## config.mk

```make
export PLATFORM = ihp-sg13g2
export DESIGN_NAME = ctrl_id_pipe
export DESIGN_NICKNAME = d
export VERILOG_FILES = /design/src/rtl/ctrl_id_pipe.sv
export SDC_FILE = /design/constraint.sdc
export NUM_CORES = 1
export LEC_CHECK = 0
export BUFFER_PORTS_ARGS = -buffer_cell sg13g2_buf_2
export CORE_MARGIN = 20
export CORE_UTILIZATION = 49
export CTS_BUF_LIST = sg13g2_buf_16
export CTS_CLUSTER_SIZE = 8
export DETAILED_ROUTE_END_ITERATION = 8
export GPL_TIMING_DRIVEN = 1
export HOLD_SLACK_MARGIN = 0.06
export PLACE_DENSITY = 0.79
export SLEW_MARGIN = 20
export SYNTH_ARGS = -nofsm -noshare
export SYNTH_HDL_FRONTEND = slang
export SYNTH_SLANG_ARGS = --single-unit
```

## constraint.sdc

```tcl
create_clock -name clk -period 1.5 [get_ports clk]
set_input_delay 0.15 -clock clk [delete_from_list [all_inputs] [get_ports clk]]
set_output_delay 0.15 -clock clk [all_outputs]
set_load 0.05 [all_outputs]
```

## src/rtl/ctrl_id_pipe.sv

```systemverilog
// ctrl_id_pipe: instruction-decode stage controller with ID/EX pipeline register.
//   Decodes the IF/ID instruction into EX control bits, detects load-use hazards
//   against the load currently in EX, and inserts LOAD_STALL bubbles while
//   asserting a combinational stall that freezes PC and IF/ID.
//
// Parameters
//   LOAD_STALL  bubbles inserted per load-use hazard (1..3)
//   EN_EXT      1: decode ori/slti/lui/jal, 0: treat them as illegal
//
// Ports
//   clk, rst_n        clock, synchronous active-low reset
//   in_valid, instr   IF/ID instruction and its valid flag
//   flush             taken branch/jump; kill the instruction in ID
//   ex_mem_read_in    instruction in EX is a load
//   ex_rt_in          destination register of that load
//   stall             combinational; hold PC and IF/ID this cycle
//   ex_*              registered ID/EX control and register fields
//
// state | meaning
// IDLE  | decode normally; a hazard here starts a stall
// HOLD  | extra bubbles after the first one; cnt counts those still owed
module ctrl_id_pipe #(
  parameter int unsigned LOAD_STALL = 1,
  parameter bit          EN_EXT     = 1
) (
  input  logic        clk,
  input  logic        rst_n,
  input  logic        in_valid,
  input  logic [31:0] instr,
  input  logic        flush,
  input  logic        ex_mem_read_in,
  input  logic [4:0]  ex_rt_in,
  output logic        stall,
  output logic        ex_valid,
  output logic        ex_alusrc,
  output logic [2:0]  ex_aluop,
  output logic        ex_regdst,
  output logic        ex_branch_eq,
  output logic        ex_branch_ne,
  output logic        ex_memwrite,
  output logic        ex_memread,
  output logic        ex_memtoreg,
  output logic        ex_regwrite,
  output logic        ex_jump,
  output logic        ex_link,
  output logic        ex_illegal,
  output logic [4:0]  ex_rs,
  output logic [4:0]  ex_rt,
  output logic [4:0]  ex_rd
);

  localparam logic [2:0] ALU_ADD   = 3'b000;
  localparam logic [2:0] ALU_SUB   = 3'b001;
  localparam logic [2:0] ALU_FUNCT = 3'b010;
  localparam logic [2:0] ALU_AND   = 3'b011;
  localparam logic [2:0] ALU_OR    = 3'b100;
  localparam logic [2:0] ALU_SLT   = 3'b101;
  localparam logic [2:0] ALU_LUI   = 3'b110;

  // First bubble is issued from IDLE, so HOLD owes the remaining LOAD_STALL-1.
  localparam logic [1:0] HOLD_CNT = 2'(LOAD_STALL - 1);

  typedef enum logic {IDLE, HOLD} stateT;

  typedef struct packed {
    logic       valid;
    logic       illegal;
    logic       aluSrc;
    logic [2:0] aluOp;
    logic       regDst;
    logic       branchEq;
    logic       branchNe;
    logic       memWrite;
    logic       memRead;
    logic       memToReg;
    logic       regWrite;
    logic       jump;
    logic       link;
    logic [4:0] rs;
    logic [4:0] rt;
    logic [4:0] rd;
  } idExT;

  stateT      state, stateNxt;
  logic [1:0] cnt, cntNxt;
  idExT       dec, exReg;
  logic       takeInstr;
  logic       useRs, useRt, hazard;

  logic [5:0] op;
  logic [4:0] rs, rt;
  assign op = instr[31:26];
  assign rs = instr[25:21];
  assign rt = instr[20:16];

  always_comb begin
    dec       = '0;
    dec.valid = 1'b1;
    dec.rs    = rs;
    dec.rt    = rt;
    dec.rd    = instr[15:11];
    case (op)
      6'b000000: begin dec.regDst = 1'b1; dec.regWrite = 1'b1; dec.aluOp = ALU_FUNCT; end
      6'b100011: begin
        dec.aluSrc = 1'b1; dec.memRead = 1'b1; dec.memToReg = 1'b1;
        dec.regWrite = 1'b1; dec.aluOp = ALU_ADD;
      end
      6'b101011: begin dec.aluSrc = 1'b1; dec.memWrite = 1'b1; dec.aluOp = ALU_ADD; end
      6'b001000: begin dec.aluSrc = 1'b1; dec.regWrite = 1'b1; dec.aluOp = ALU_ADD; end
      6'b001100: begin dec.aluSrc = 1'b1; dec.regWrite = 1'b1; dec.aluOp = ALU_AND; end
      6'b000100: begin dec.branchEq = 1'b1; dec.aluOp = ALU_SUB; end
      6'b000101: begin dec.branchNe = 1'b1; dec.aluOp = ALU_SUB; end
      6'b000010: dec.jump = 1'b1;
      6'b001101: begin
        if (EN_EXT) begin dec.aluSrc = 1'b1; dec.regWrite = 1'b1; dec.aluOp = ALU_OR; end
        else dec.illegal = 1'b1;
      end
      6'b001010: begin
        if (EN_EXT) begin dec.aluSrc = 1'b1; dec.regWrite = 1'b1; dec.aluOp = ALU_SLT; end
        else dec.illegal = 1'b1;
      end
      6'b001111: begin
        if (EN_EXT) begin dec.aluSrc = 1'b1; dec.regWrite = 1'b1; dec.aluOp = ALU_LUI; end
        else dec.illegal = 1'b1;
      end
      6'b000011: begin
        if (EN_EXT) begin
          dec.jump = 1'b1; dec.link = 1'b1; dec.regWrite = 1'b1; dec.regDst = 1'b1;
          dec.rd = 5'd31;
        end else dec.illegal = 1'b1;
      end
      default: dec.illegal = 1'b1;
    endcase
  end

  // Source usage is a property of the opcode, independent of EN_EXT.
  assign useRs  = !(op == 6'b000010 || op == 6'b000011);
  assign useRt  = (op == 6'b000000) || (op == 6'b101011) ||
                  (op == 6'b000100) || (op == 6'b000101);
  assign hazard = in_valid && ex_mem_read_in && (ex_rt_in != 5'd0) &&
                  ((useRs && ex_rt_in == rs) || (useRt && ex_rt_in == rt));

  always_comb begin
    stateNxt  = state;
    cntNxt    = cnt;
    stall     = 1'b0;
    takeInstr = 1'b0;
    if (!rst_n) begin
      stateNxt = IDLE;
      cntNxt   = 2'd0;
    end else if (flush) begin
      stateNxt = IDLE;
      cntNxt   = 2'd0;
    end else if (state == HOLD) begin
      stall = 1'b1;
      if (cnt <= 2'd1) begin
        stateNxt = IDLE;
        cntNxt   = 2'd0;
      end else begin
        cntNxt = cnt - 2'd1;
      end
    end else if (hazard) begin
      stall = 1'b1;
      if (LOAD_STALL > 1) begin
        stateNxt = HOLD;
        cntNxt   = HOLD_CNT;
      end
    end else begin
      takeInstr = in_valid;
    end
  end

  always_ff @(posedge clk) begin
    if (!rst_n) begin
      state <= IDLE;
      cnt   <= 2'd0;
      exReg <= '0;
    end else begin
      state <= stateNxt;
      cnt   <= cntNxt;
      exReg <= takeInstr ? dec : '0;
    end
  end

  assign ex_valid     = exReg.valid;
  assign ex_illegal   = exReg.illegal;
  assign ex_alusrc    = exReg.aluSrc;
  assign ex_aluop     = exReg.aluOp;
  assign ex_regdst    = exReg.regDst;
  assign ex_branch_eq = exReg.branchEq;
  assign ex_branch_ne = exReg.branchNe;
  assign ex_memwrite  = exReg.memWrite;
  assign ex_memread   = exReg.memRead;
  assign ex_memtoreg  = exReg.memToReg;
  assign ex_regwrite  = exReg.regWrite;
  assign ex_jump      = exReg.jump;
  assign ex_link      = exReg.link;
  assign ex_rs        = exReg.rs;
  assign ex_rt        = exReg.rt;
  assign ex_rd        = exReg.rd;

endmodule

```

# Yosys cells after proc, flatten, opt, wreduce, memory -nomap -nowiden
# Index checks and enable logic that the tools add are counted.
# word_totals
reg_bits,33
latch_bits,0
ram_bits,0
mem_bits_ro,0
in_bits,42
output_inout_bits,31
word_cells,80
mem_count,0
# classes
addsub,1
n_mul,0
div_mod_pow,0
magnitude_cmp,1
n_eq_ne,13
shift,0
mux,23
n_bitwise,2
reduce_logical,22
# op_table
operator,n
equality test 6 x 4 -> 1 bit (second input constant),5
2-to-1 mux 30 bit,1
2-to-1 mux 1 bit,18
one-hot mux 3 bit (6 select lines),1
equality test 6 x 2 -> 1 bit (second input constant),2
equality test 6 x 3 -> 1 bit (second input constant),2
equality test 6 bit (second input constant),2
OR reduction 12 bit,1
equality test 5 bit,2
OR reduction 2 bit,4
OR reduction 8 bit,1
OR reduction 7 bit,1
zero test 6 bit,1
logical AND 1 bit,5
logical OR 1 bit,5
2-to-1 mux 5 bit,1
nonzero test 5 bit,1
2-to-1 mux 2 bit,2
OR reduction 3 bit,1
<= comparator 2 x 1 -> 1 bit (second input constant),1
inverter 1 bit,2
AND reduction 2 bit,1
subtractor 2 x 1 -> 2 bit (second input constant),1
zero test 1 bit,1

# Logic depth before layout (Yosys ltp)
# Gate-level depths: netlist of the first run.
# logic_depth
depth_word,12
mapped_depth,7
depth_no_buf,5

# Worst setup path after synthesis of the first run
# Ideal clock, no wire load.
# synth_path
path_type,input to output
from,input instr[26]
to,output stall
arrival_time_ns,1.041
t_required_ns,1.350
path_slack_ns,0.309
cell_stages,6
path_buffers,1
path_cell_list,buf_2 > and3_1 > a22oi_1 > nor4_2 > nor3_1 > nor2_1
# synth_between
elab_chain_len,11
elab_cells_between_ends,19
classes_between,eq/ne: 5; mux: 4; reduce/logical: 10
# synth_rtl
element,line,text
"start, declared",29,"input logic [31:0] instr,"
equality test 6 bit or zero test 6 bit (tied branches),138,assign useRt = (op == 6'b000000) || (op == 6'b101011) ||
logical OR 1 bit (2 in series),138,
logical OR 1 bit,139,(op == 6'b000100) || (op == 6'b000101);
logical AND 1 bit,141,((useRs && ex_rt_in == rs) || (useRt && ex_rt_in == rt));
logical OR 1 bit *,141,
logical AND 1 bit *,140,assign hazard = in_valid && ex_mem_read_in && (ex_rt_in != 5'd0) &&
2-to-1 mux 1 bit *,162,end else if (hazard) begin
2-to-1 mux 1 bit *,154,end else if (state == HOLD) begin
2-to-1 mux 1 bit *,151,end else if (flush) begin
2-to-1 mux 1 bit *,148,if (!rst_n) begin
"end, declared",33,"output logic stall,"
# Mark *: on every way between the ends. The rest lies on a longest branch, timed or not.

# Worst setup path after layout of the first run
# layout_path
from,input instr[30]
to,register exReg (netlist bit ex_rd[3])
# layout_between
elab_chain_len,12
elab_cells_between_ends,21
classes_between,eq/ne: 5; mux: 5; reduce/logical: 11
# layout_rtl
element,line,text
equality test 6 bit or zero test 6 bit (tied branches),138,
logical OR 1 bit (2 in series),138,
logical OR 1 bit,139,
logical AND 1 bit,141,
logical OR 1 bit,141,
logical AND 1 bit,140,
2-to-1 mux 1 bit,162,
2-to-1 mux 1 bit,154,
2-to-1 mux 1 bit,151,
2-to-1 mux 1 bit,148,
AND reduction 2 bit (no source line),n/a,
"end signal, assigned",181,exReg <= takeInstr ? dec : '0;
"end, declared",86,"idExT dec, exReg;"
# Parallel ways exist; a longest one is shown, timed or not.
# A chain may end at the register's enable or synchronous reset.

==> impl_metrics.env, run 1 <==
export IMPL_grt_pass1_vias=1348
export IMPL_synth_common_cells="32 x dfrbpq_1, 15 x and2_1, 13 x nand2_1, 13 x nor2_1"
export IMPL_synth_most_common_cell="dfrbpq_1"
export IMPL_drv_fanout=0
export IMPL_rsz0062_at_grt="false"
export IMPL_worstSetupEndpoint="ex_rd[3]"
export IMPL_drt_iter0_markers=82
export IMPL_finalSetupViolations=0
export IMPL_drc=0
export IMPL_synth_cell_types=31
export IMPL_end_kind="flop"
export IMPL_synthesis_area_sq_um=2870
export IMPL_critPathKind="in2reg"
export IMPL_critPathArrivalTime_ns=1.23
export IMPL_ys_seq_area_frac=0.546
export IMPL_clk_pin_slew_ns=0.02
export IMPL_cts_resized=0
export IMPL_syn_avg_cell_area_sq_um=18.0
export IMPL_power_density_nw_per_um2=626
export IMPL_nets=305
export IMPL_leakagePower_nw=119
export IMPL_synthCells=160
export IMPL_die_x_um=117
export IMPL_track_usage=0.0621
export IMPL_area_delta_synth_final_pct=38.7
export IMPL_fin_crit_ns=1.20
export IMPL_dp_hpwl_mm=4.70
export IMPL_r2r_start="state"
export IMPL_cts_root_buf="buf_16"
export IMPL_cts_buffers=9
export IMPL_antenna_cells=0
export IMPL_finalWirelength_mm=6.03
export IMPL_hold_ws_ns=0.157
export IMPL_drt_pass1_iterations=4
export IMPL_maxCapViolations=0
export IMPL_die_area_sq_um=13600
export IMPL_ys_flop_type="dfrbpq_1"
export IMPL_final_antenna_net_count=0
export IMPL_ir_drop_uv=3470
export IMPL_gr_total_overflow=0
export IMPL_avgRoutedWirePerCell_um=23.1
export IMPL_num_vias=1309
export IMPL_clk_latency_ns=0.15
export IMPL_synth_warnings=1
export IMPL_grt_max_degree=9
export IMPL_max_slew_margin=0.921
export IMPL_hold_path_class="in2reg"
export IMPL_globalplace_congestion=0.524
export IMPL_reg2regPathDepth=6
export IMPL_grt_pass1_wl_mm=9.12
export IMPL_cts_hold_buf=0
export IMPL_rrSetupSlack_ns=0.51
export IMPL_synth_area_leaders="dfrbpq_1 55%, xnor2_1 5.1%, and2_1 4.7%"
export IMPL_cp_required_ns=1.53
export IMPL_viasPerCell=5.02
export IMPL_max_freq_mhz=834
export IMPL_die_h_um=117
export IMPL_tightest_slew_ns=0.198
export IMPL_fin_skew_ns=0.000919
export IMPL_design_portCount=73
export IMPL_post_cts_setup_buffer_count=0
export IMPL_layout_drive_gt1_share=0.287
export IMPL_cts_tree="done"
export IMPL_startpoint="instr[30]"
export IMPL_synth_top_cell_area_share=0.546
export IMPL_status="completed"
export IMPL_h_tree_depth=3
export IMPL_setup_tns_ns=0
export IMPL_yosysTopAreaCell="dfrbpq_1"
export IMPL_core_area_sq_um=5480
export IMPL_postLayoutSetupSlackWorst_ns=0.301
export IMPL_crit_path_max_fanout=8
export IMPL_antenna_found_initial=0
export IMPL_report_final_slew_viol_count=0
export IMPL_worst_setup_path_start_kind="input pin"
export IMPL_final_hold_viol_count=0
export IMPL_rows=19
export IMPL_cts_path_max_buffers=2
export IMPL_hold_depth=2
export IMPL_cts_sinks=32
export IMPL_worst_r2r_endpoint="ex_rd[3]"
export IMPL_fin_crit_sh=0.799
export IMPL_io_buffers=61
export IMPL_start_util=0.524
export IMPL_ys_ff_latch=32
export IMPL_tap_cells=0
export IMPL_dp_slack_ns=0.158
## flip-flops by register name, summed over array words and instances, names as in the netlist
register	cells
ex_memread	1
cnt	2
ex_aluop	3
state	1
ex_alusrc	1
ex_rt	5
ex_link	1
ex_jump	1
ex_valid	1
ex_rd	5
ex_memwrite	1
ex_regwrite	1
ex_branch_ne	1
ex_rs	5
ex_branch_eq	1
ex_illegal	1
ex_regdst	1
## stage by stage
stage / instance area [sq um] / std cells / utilization / power (W)
final: 3980 / 261 / 0.727 / 0.00249
after global routing: 3980 / 261 / 0.727 / 0.00256
after CTS: 3980 / 261 / 0.727 / 0.00251
after detailed placement: 3580 / 252 / 0.652 / 0.00134
after global placement: 3580 / 252 / 0.652 / 0.00134
after floorplan: 3100 / 191 / - / 0.00129
## where the power goes
part | internal (W) | switching, W | total, W
sequential | 0.00117 | 0.00000213 | 0.00118
combinational | 0.0000636 | 0.0000979 | 0.000162
clock | 0.000869 | 0.000287 | 0.00116
## cells in the final DEF (no fill, tap or decap), types with 2 or more instances in the layout
cell / instances
dfrbpq_1: 32
buf_16: 9
xor2_1: 2
xnor2_1: 10
a22oi_1: 3
a21oi_1: 3
nor4_1: 8
and2_1: 15
nand2_1: 13
or4_1: 2
buf_2: 61
nor2_1: 13
o21ai_1: 6
and3_1: 2
or2_1: 3
buf_1: 11
nor4_2: 2
nor2b_1: 10
nand2b_1: 3
nor3_1: 6
tiehi: 32
inv_1: 7
## layout make-up
cell class,count,area [sq um]
flip-flops and latches,32,1570
clock buffers,9,408
inverters,7,38.1
multi-input cells,109,1100
repair buffers,72,633
fillers,268,1500
tie cells,32,232
## cells by family after synthesis
group,share of synthesized area
flops,0.546
buf+inv,0.0670
mux,0.00632
compound gates,0.0398
other cells,0.00253
simple gates,0.278
xor+xnor,0.0606
## worst min-delay path by stage
stage                     end      start  slack [ns]
floorplan           ex_alusrc  instr[30]        0.21
global placement       cnt[1]     cnt[1]        0.27
detailed placement     cnt[1]     cnt[1]        0.28
CTS                  ex_rs[2]  instr[23]        0.15
global route         ex_rt[1]  instr[17]        0.15
finish               ex_rs[4]  instr[25]        0.16
## layer usage
metal,wire (um),track usage,share of wire
Metal2,3540,0.173,0.59
Metal3,2380,0.0867,0.39
Metal4,112,0,0.019
Metal5,0,0,0
## critical path, cell delays in order
cell and delay [ns]:
buf_2 0.09, or2_1 0.20, nor3_1 0.19, nor4_2 0.10
nor3_2 0.10, buf_1 0.13, buf_1 0.14, nor2b_1 0.12
(Power assumes the default switching activity.)
==> run 2, diff against run 1 <==
Settings changed: CORE_UTILIZATION 49 to 44, PLACE_DENSITY 0.79 to 0.75.
Clock period 1.5 ns to 1.1 ns, I/O delays scaled along.
==> run 2 against run 1 <==
The flow now finishes with violations (negative setup slack). Final cell count rose by 8.4%. First-iteration DRC count is 20% higher. Die area grew 7.4%. Via count grew 4.9%. Global-route usage down 0.069 points. Total power increased by 38%. Sequential power rose by 36%. Clock skew up 0.0016 ns. Hold slack worse by 0.047 ns. Critical path depth up 1. Largest cell class unchanged.
==> impl_metrics.env, run 2 (synthesis gave the netlist of run 1 again) <==
export IMPL_globalplace_congestion=0.513
export IMPL_nets=327
export IMPL_p_sw_w=0.000548
export IMPL_io_buffers=61
export IMPL_fin_cells=283
export IMPL_status="complete, but fails checks"
export IMPL_final_common_cell="buf_2"
export IMPL_max_freq_mhz=880
export IMPL_critPathKind="in2out"
export IMPL_pwr_share_clk=0.460
export IMPL_final_hold_viol_count=0
export IMPL_rrSetupSlack_ns=0.07
export IMPL_dp_cells=270
export IMPL_crit_path_max_fanout=2
export IMPL_rows=20
export IMPL_tightest_slew_ns=0.188
export IMPL_seq_power_share=0.465
export IMPL_violations="negative setup slack"
export IMPL_dp_hpwl_mm=4.79
export IMPL_clk_latency_ns=0.16
export IMPL_fin_skew_ns=0.00248
export IMPL_drt_iter0_markers=98
export IMPL_num_vias=1373
export IMPL_start_util=0.474
export IMPL_viasPerCell=4.85
export IMPL_final_antenna_net_count=0
export IMPL_wl_metal3_mm=2.35
export IMPL_fin_crit_ns=1.14
export IMPL_track_usage=0.0614
export IMPL_design_portCount=73
export IMPL_avgRoutedWirePerCell_um=22.5
export IMPL_postLayoutSetupSlackWorst_ns=-0.0358
export IMPL_dr_wl_metal4_um=81
export IMPL_die_area_sq_um=14600
export IMPL_worst_setup_path_start_kind="input pin"
export IMPL_cp_slowest_cell="nand4_1"
export IMPL_antenna_cells=0
export IMPL_finalSetupViolations=1
export IMPL_reg2regPathDepth=5
export IMPL_drv_fanout=0
export IMPL_final_cell_mix="62 x buf_2, 32 x dfrbpq_1, 32 x tiehi, 25 x buf_1, 15 x and2_1"
export IMPL_cp_required_ns=0.99
export IMPL_h_tree_depth=3
export IMPL_power_density_nw_per_um2=794
export IMPL_highest_layer="Metal4"
export IMPL_drt_pass1_iterations=4
export IMPL_critPathArrivalTime_ns=1.03
export IMPL_hold_depth=2
export IMPL_cts_tree="done"
export IMPL_routedLengthmetal2_mm=3.94
export IMPL_p_sw_frac=0.159
export IMPL_layout_drive_gt1_share=0.311
export IMPL_hold_ws_ns=0.109
export IMPL_finalWirelength_mm=6.38
export IMPL_intPower_w=0.00290
export IMPL_core_area_sq_um=6060
export IMPL_cts_root_buf="buf_16"
export IMPL_die_h_um=121
export IMPL_leakagePower_nw=144
export IMPL_ir_drop_uv=6860
export IMPL_antenna_found_initial=0
export IMPL_grt_pass1_wl_mm=9.25
export IMPL_max_slew_margin=0.925
export IMPL_cts_sinks=32
export IMPL_grt_pass1_vias=1403
export IMPL_clk_pin_slew_ns=0.02
export IMPL_cts_path_max_buffers=2
export IMPL_rsz0062_at_grt="true"
export IMPL_area_delta_synth_final_pct=51.4
export IMPL_cts_buffers=9
export IMPL_tap_cells=0
export IMPL_drc=0
export IMPL_report_final_slew_viol_count=0
export IMPL_p_comb_frac=0.076
export IMPL_fin_crit_sh=1.03
export IMPL_critical_path_cell_chain="buf_16 > buf_16 > xnor2_1 > nand4_1 > nor4_2 > buf_2 > nor3_2 > nor2_2 > buf_8"
export IMPL_cpPeakStageDelay_ns=0.20
export IMPL_path_common_cell="buf_16"
export IMPL_hold_path_class="in2reg"
export IMPL_fillers=276
export IMPL_grt_max_degree=9
export IMPL_gr_total_overflow=0
export IMPL_maxCapViolations=0
export IMPL_end_kind="primary output"
export IMPL_die_x_um=121
## run 2: cell count changes in the layout (fill, tap and decap cells not counted), moves of 2 or more
cell	change
nor4_1	-3
buf_1	+14
nor4_2	+3
buf_8	+5
buf_16	+2
## run 2: what timing repair did
| item | CTS | global route |
|---|---|---|
| pin swaps | 9 | 6 |
| hold buffers | 0 | 0 |
| resized for setup | 10 | 5 |
| setup buffers | 1 | 4 |
| endpoints found under the setup margin | 1 | 21 |
## run 2: power groups by stage
stage | logic [W] | clock network [W] | registers (W)
floorplan | 0.000112 | 0 | 0.00165
global placement | 0.000223 | 0 | 0.00161
detailed placement | 0.000228 | 0 | 0.00162
CTS | 0.000248 | 0.00161 | 0.00160
global route | 0.000283 | 0.00165 | 0.00160
finish | 0.000261 | 0.00159 | 0.00160
## run 2: through the flow
step / setup WS [ns] / power [W] / instance area (sq um) / utilization / TNS, ns
after floorplan: 0.0620 / 0.00176 / 3100 / - / 0
after global placement: -0.118 / 0.00184 / 3720 / 0.614 / -2.48
after detailed placement: -0.147 / 0.00184 / 3720 / 0.614 / -3.04
after CTS: -0.0515 / 0.00346 / 4250 / 0.701 / -0.0979
after global routing: -0.0994 / 0.00354 / 4350 / 0.717 / -0.156
final: -0.0358 / 0.00345 / 4350 / 0.717 / -0.0358
## run 2: critical path: cells and delay by family
kind | cells | cell delay [ns]
AND/OR/NAND/NOR | 4 | 0.45
buffers and inverters | 4 | 0.35
XOR/XNOR | 1 | 0.11
## run 2: final cells by class
cell class	instances	area (sq um)	area share
tie	32	232	0.0534
multi-input combinational	109	1150	0.264
sequential	32	1570	0.361
clock buffer	9	408	0.0939
inverter	7	38.1	0.00876
timing repair buffer	94	953	0.219
## run 2: path summary, 6_finish.rpt
kind / start / end
max: ex_rt_in[0] / stall
min: instr[23] / ex_rs[2]
max reg2reg: state / ex_regdst
min reg2reg: cnt[1] / cnt[1]
## run 2: metal layers
metal | GRT usage | up-vias
Metal1 | - | 765
Metal2 | 0.181 | 588
Metal4 | 0 | 0
Metal3 | 0.0778 | 20
Metal5 | 0 | -
==> run 3, diff against run 2 <==
Settings changed: CORE_MARGIN 20 to default, CORE_UTILIZATION 44 to 45, CTS_BUF_LIST sg13g2_buf_16 to sg13g2_buf_8, PLACE_DENSITY 0.75 to 0.77.
==> run 3 against run 2 <==
Hold slack got worse by 0.0072 ns. Critical endpoint is now ex_rs[1]. Clock skew is 0.0016 ns lower. First-iteration DRC count is 11% lower. Via count down 3.2%. Highest routed layer unchanged. The flow still finishes with violations (negative setup slack). Cell area decreased by 6.3%. Wire length shrank 12%. Global-route usage is 0.24 points higher. Sequential power hardly changed. Final cell count is 0.35% lower. Sequential share of layout area rose by 2.4 points.
==> impl_metrics.env, run 3 (synthesis gave the netlist of run 1 again) <==
export IMPL_status="complete, but fails checks"
export IMPL_violations="negative setup slack"
export IMPL_cts_sinks=32
export IMPL_fillers=315
export IMPL_gr_total_overflow=0
export IMPL_r2r_start="state"
export IMPL_final_cell_mix="64 x buf_2, 32 x dfrbpq_1, 32 x tiehi, 23 x buf_1, 15 x and2_1"
export IMPL_avgRoutedWirePerCell_um=19.9
export IMPL_reg2regPathDepth=5
export IMPL_fin_skew_ns=0.000914
export IMPL_drc=0
export IMPL_crit_path_max_fanout=4
export IMPL_die_h_um=115
export IMPL_h_tree_depth=3
export IMPL_globalplace_congestion=0.486
export IMPL_leakagePower_nw=143
export IMPL_tap_cells=0
export IMPL_final_hold_viol_count=0
export IMPL_path_delay_family="simple AND/OR/NAND/NOR gates"
export IMPL_viasPerCell=4.71
export IMPL_setup_tns_ns=-0.0416
export IMPL_core_area_sq_um=5990
export IMPL_clk_latency_ns=0.17
export IMPL_num_vias=1329
export IMPL_tightest_slew_ns=0.173
export IMPL_finalPower_w=0.00275
export IMPL_max_slew_margin=0.931
export IMPL_drv_fanout=0
export IMPL_maxCapViolations=0
export IMPL_rows=20
export IMPL_critPathArrivalTime_ns=1.16
export IMPL_cp_required_ns=1.15
export IMPL_worstSetupEndpoint="ex_rs[1]"
export IMPL_finalWirelength_mm=5.62
export IMPL_dp_hpwl_mm=4.50
export IMPL_wl_metal3_mm=2.35
export IMPL_end_kind="flop"
export IMPL_worst_r2r_endpoint="ex_regdst"
export IMPL_multiInputGateArea_sq_um=1120
export IMPL_critPathBufInv=4
export IMPL_report_final_slew_viol_count=0
export IMPL_io_buffers=61
export IMPL_antenna_found_initial=0
export IMPL_clk_pin_slew_ns=0.02
export IMPL_postLayoutSetupSlackWorst_ns=-0.0120
export IMPL_die_x_um=115
export IMPL_fin_cells=282
export IMPL_fin_crit_ns=1.11
export IMPL_cp_slowest_cell="or4_1"
export IMPL_cts_buffers=9
export IMPL_area_delta_synth_final_pct=41.9
export IMPL_regArea_sq_um=1570
export IMPL_critPathKind="in2reg"
export IMPL_startpoint="ex_rt_in[2]"
export IMPL_cts_root_buf="buf_8"
export IMPL_path_common_cell="buf_2"
export IMPL_final_core_util=0.681
export IMPL_nets=326
export IMPL_cts_tree="done"
export IMPL_drt_iter0_markers=87
export IMPL_power_density_nw_per_um2=675
export IMPL_antenna_cells=0
export IMPL_fin_crit_sh=1.01
export IMPL_layout_drive_gt1_share=0.312
export IMPL_hold_depth=2
export IMPL_hold_path_class="in2reg"
export IMPL_max_freq_mhz=899
export IMPL_routedLengthmetal2_mm=3.18
export IMPL_grt_pass1_vias=1411
export IMPL_final_antenna_net_count=0
export IMPL_grt_max_degree=9
export IMPL_cts_hold_buf=0
export IMPL_ir_drop_uv=5940
export IMPL_design_portCount=73
export IMPL_start_util=0.480
export IMPL_cts_path_max_buffers=2
export IMPL_rrSetupSlack_ns=0.07
export IMPL_critical_path_cell_chain="buf_8 > or4_1 > o21ai_1 > nor4_2 > buf_1 > nor3_2 > buf_2 > buf_2 > and2_1"
export IMPL_rsz0062_at_grt="true"
export IMPL_grt_pass1_wl_mm=8.67
export IMPL_track_usage=0.0638
export IMPL_worst_setup_path_start_kind="input pin"
export IMPL_cpPeakStageDelay_ns=0.20
export IMPL_drt_pass1_iterations=4
export IMPL_dr_wl_metal4_um=86
export IMPL_worst_path_stages=9
export IMPL_final_common_cell="buf_2"
export IMPL_finalSetupViolations=9
export IMPL_dp_cells=269
export IMPL_die_area_sq_um=13200
## run 3: cell types whose count changed in the layout (fill, tap and decap cells not counted), moves of 2 or more
cell     delta
buf_16     -10
buf_8       +8
nor4_1      +3
buf_2       +2
nor2b_2     +2
buf_1       -2
nor2b_1     -2
nor4_2      -3
## run 3: routing by layer
| metal | part of all wire | vias up | global-route usage |
|---|---|---|---|
| Metal3 | 0.42 | 14 | 0.0951 |
| Metal4 | 0.015 | 0 | 0 |
| Metal2 | 0.57 | 549 | 0.169 |
| Metal1 | - | 766 | - |
| Metal5 | 0 | - | 0 |
## run 3: repair_timing
action	CTS	global route
setup endpoints to repair	1	22
pin swaps	4	10
hold endpoints to repair	0	0
cloned	0	0
gates resized for setup	1	11
setup buffers	1	3
## run 3: worst min path at each step
stage,startpoint,to,slack [ns]
6_report,instr[17],ex_rt[1],0.10
5_1_grt,instr[20],ex_rt[4],0.09
4_1_cts,instr[17],ex_rt[1],0.09
3_5_place_dp,cnt[1],cnt[1],0.27
3_3_place_gp,cnt[1],cnt[1],0.27
2_1_floorplan,instr[30],ex_alusrc,0.17
## run 3: stage by stage
| stage | hold slack [ns] | instance area [sq um] | worst slack, ns |
|---|---|---|---|
| floorplan | 0.171 | 3100 | 0.0620 |
| global placement | 0.268 | 3710 | -0.0896 |
| detailed placement | 0.274 | 3710 | -0.124 |
| CTS | 0.0940 | 3940 | 0.00379 |
| global route | 0.0938 | 4080 | -0.0755 |
| finish | 0.102 | 4080 | -0.0120 |
## run 3: cell type report
| cell class | count | share of cell area |
|---|---|---|
| clock buffer | 9 | 0.0521 |
| inverter | 7 | 0.00935 |
| multi-input combinational | 109 | 0.276 |
| sequential | 32 | 0.385 |
| tie | 32 | 0.0570 |
| timing repair buffer | 93 | 0.221 |
## run 3: report_power, final
| group | switching [W] | internal, W | total [W] |
|---|---|---|---|
| Clock | 0.000305 | 0.000598 | 0.000903 |
| Combinational | 0.000134 | 0.000112 | 0.000246 |
| Sequential | 0.00000267 | 0.00160 | 0.00160 |
## run 3: worst reg2reg max path, stage by stage (launching register included)
cell and delay (ns):
dfrbpq_1 0.20, inv_1 0.06, nand3b_1 0.14, buf_2 0.16, or4_1 0.20, nor3_1 0.12
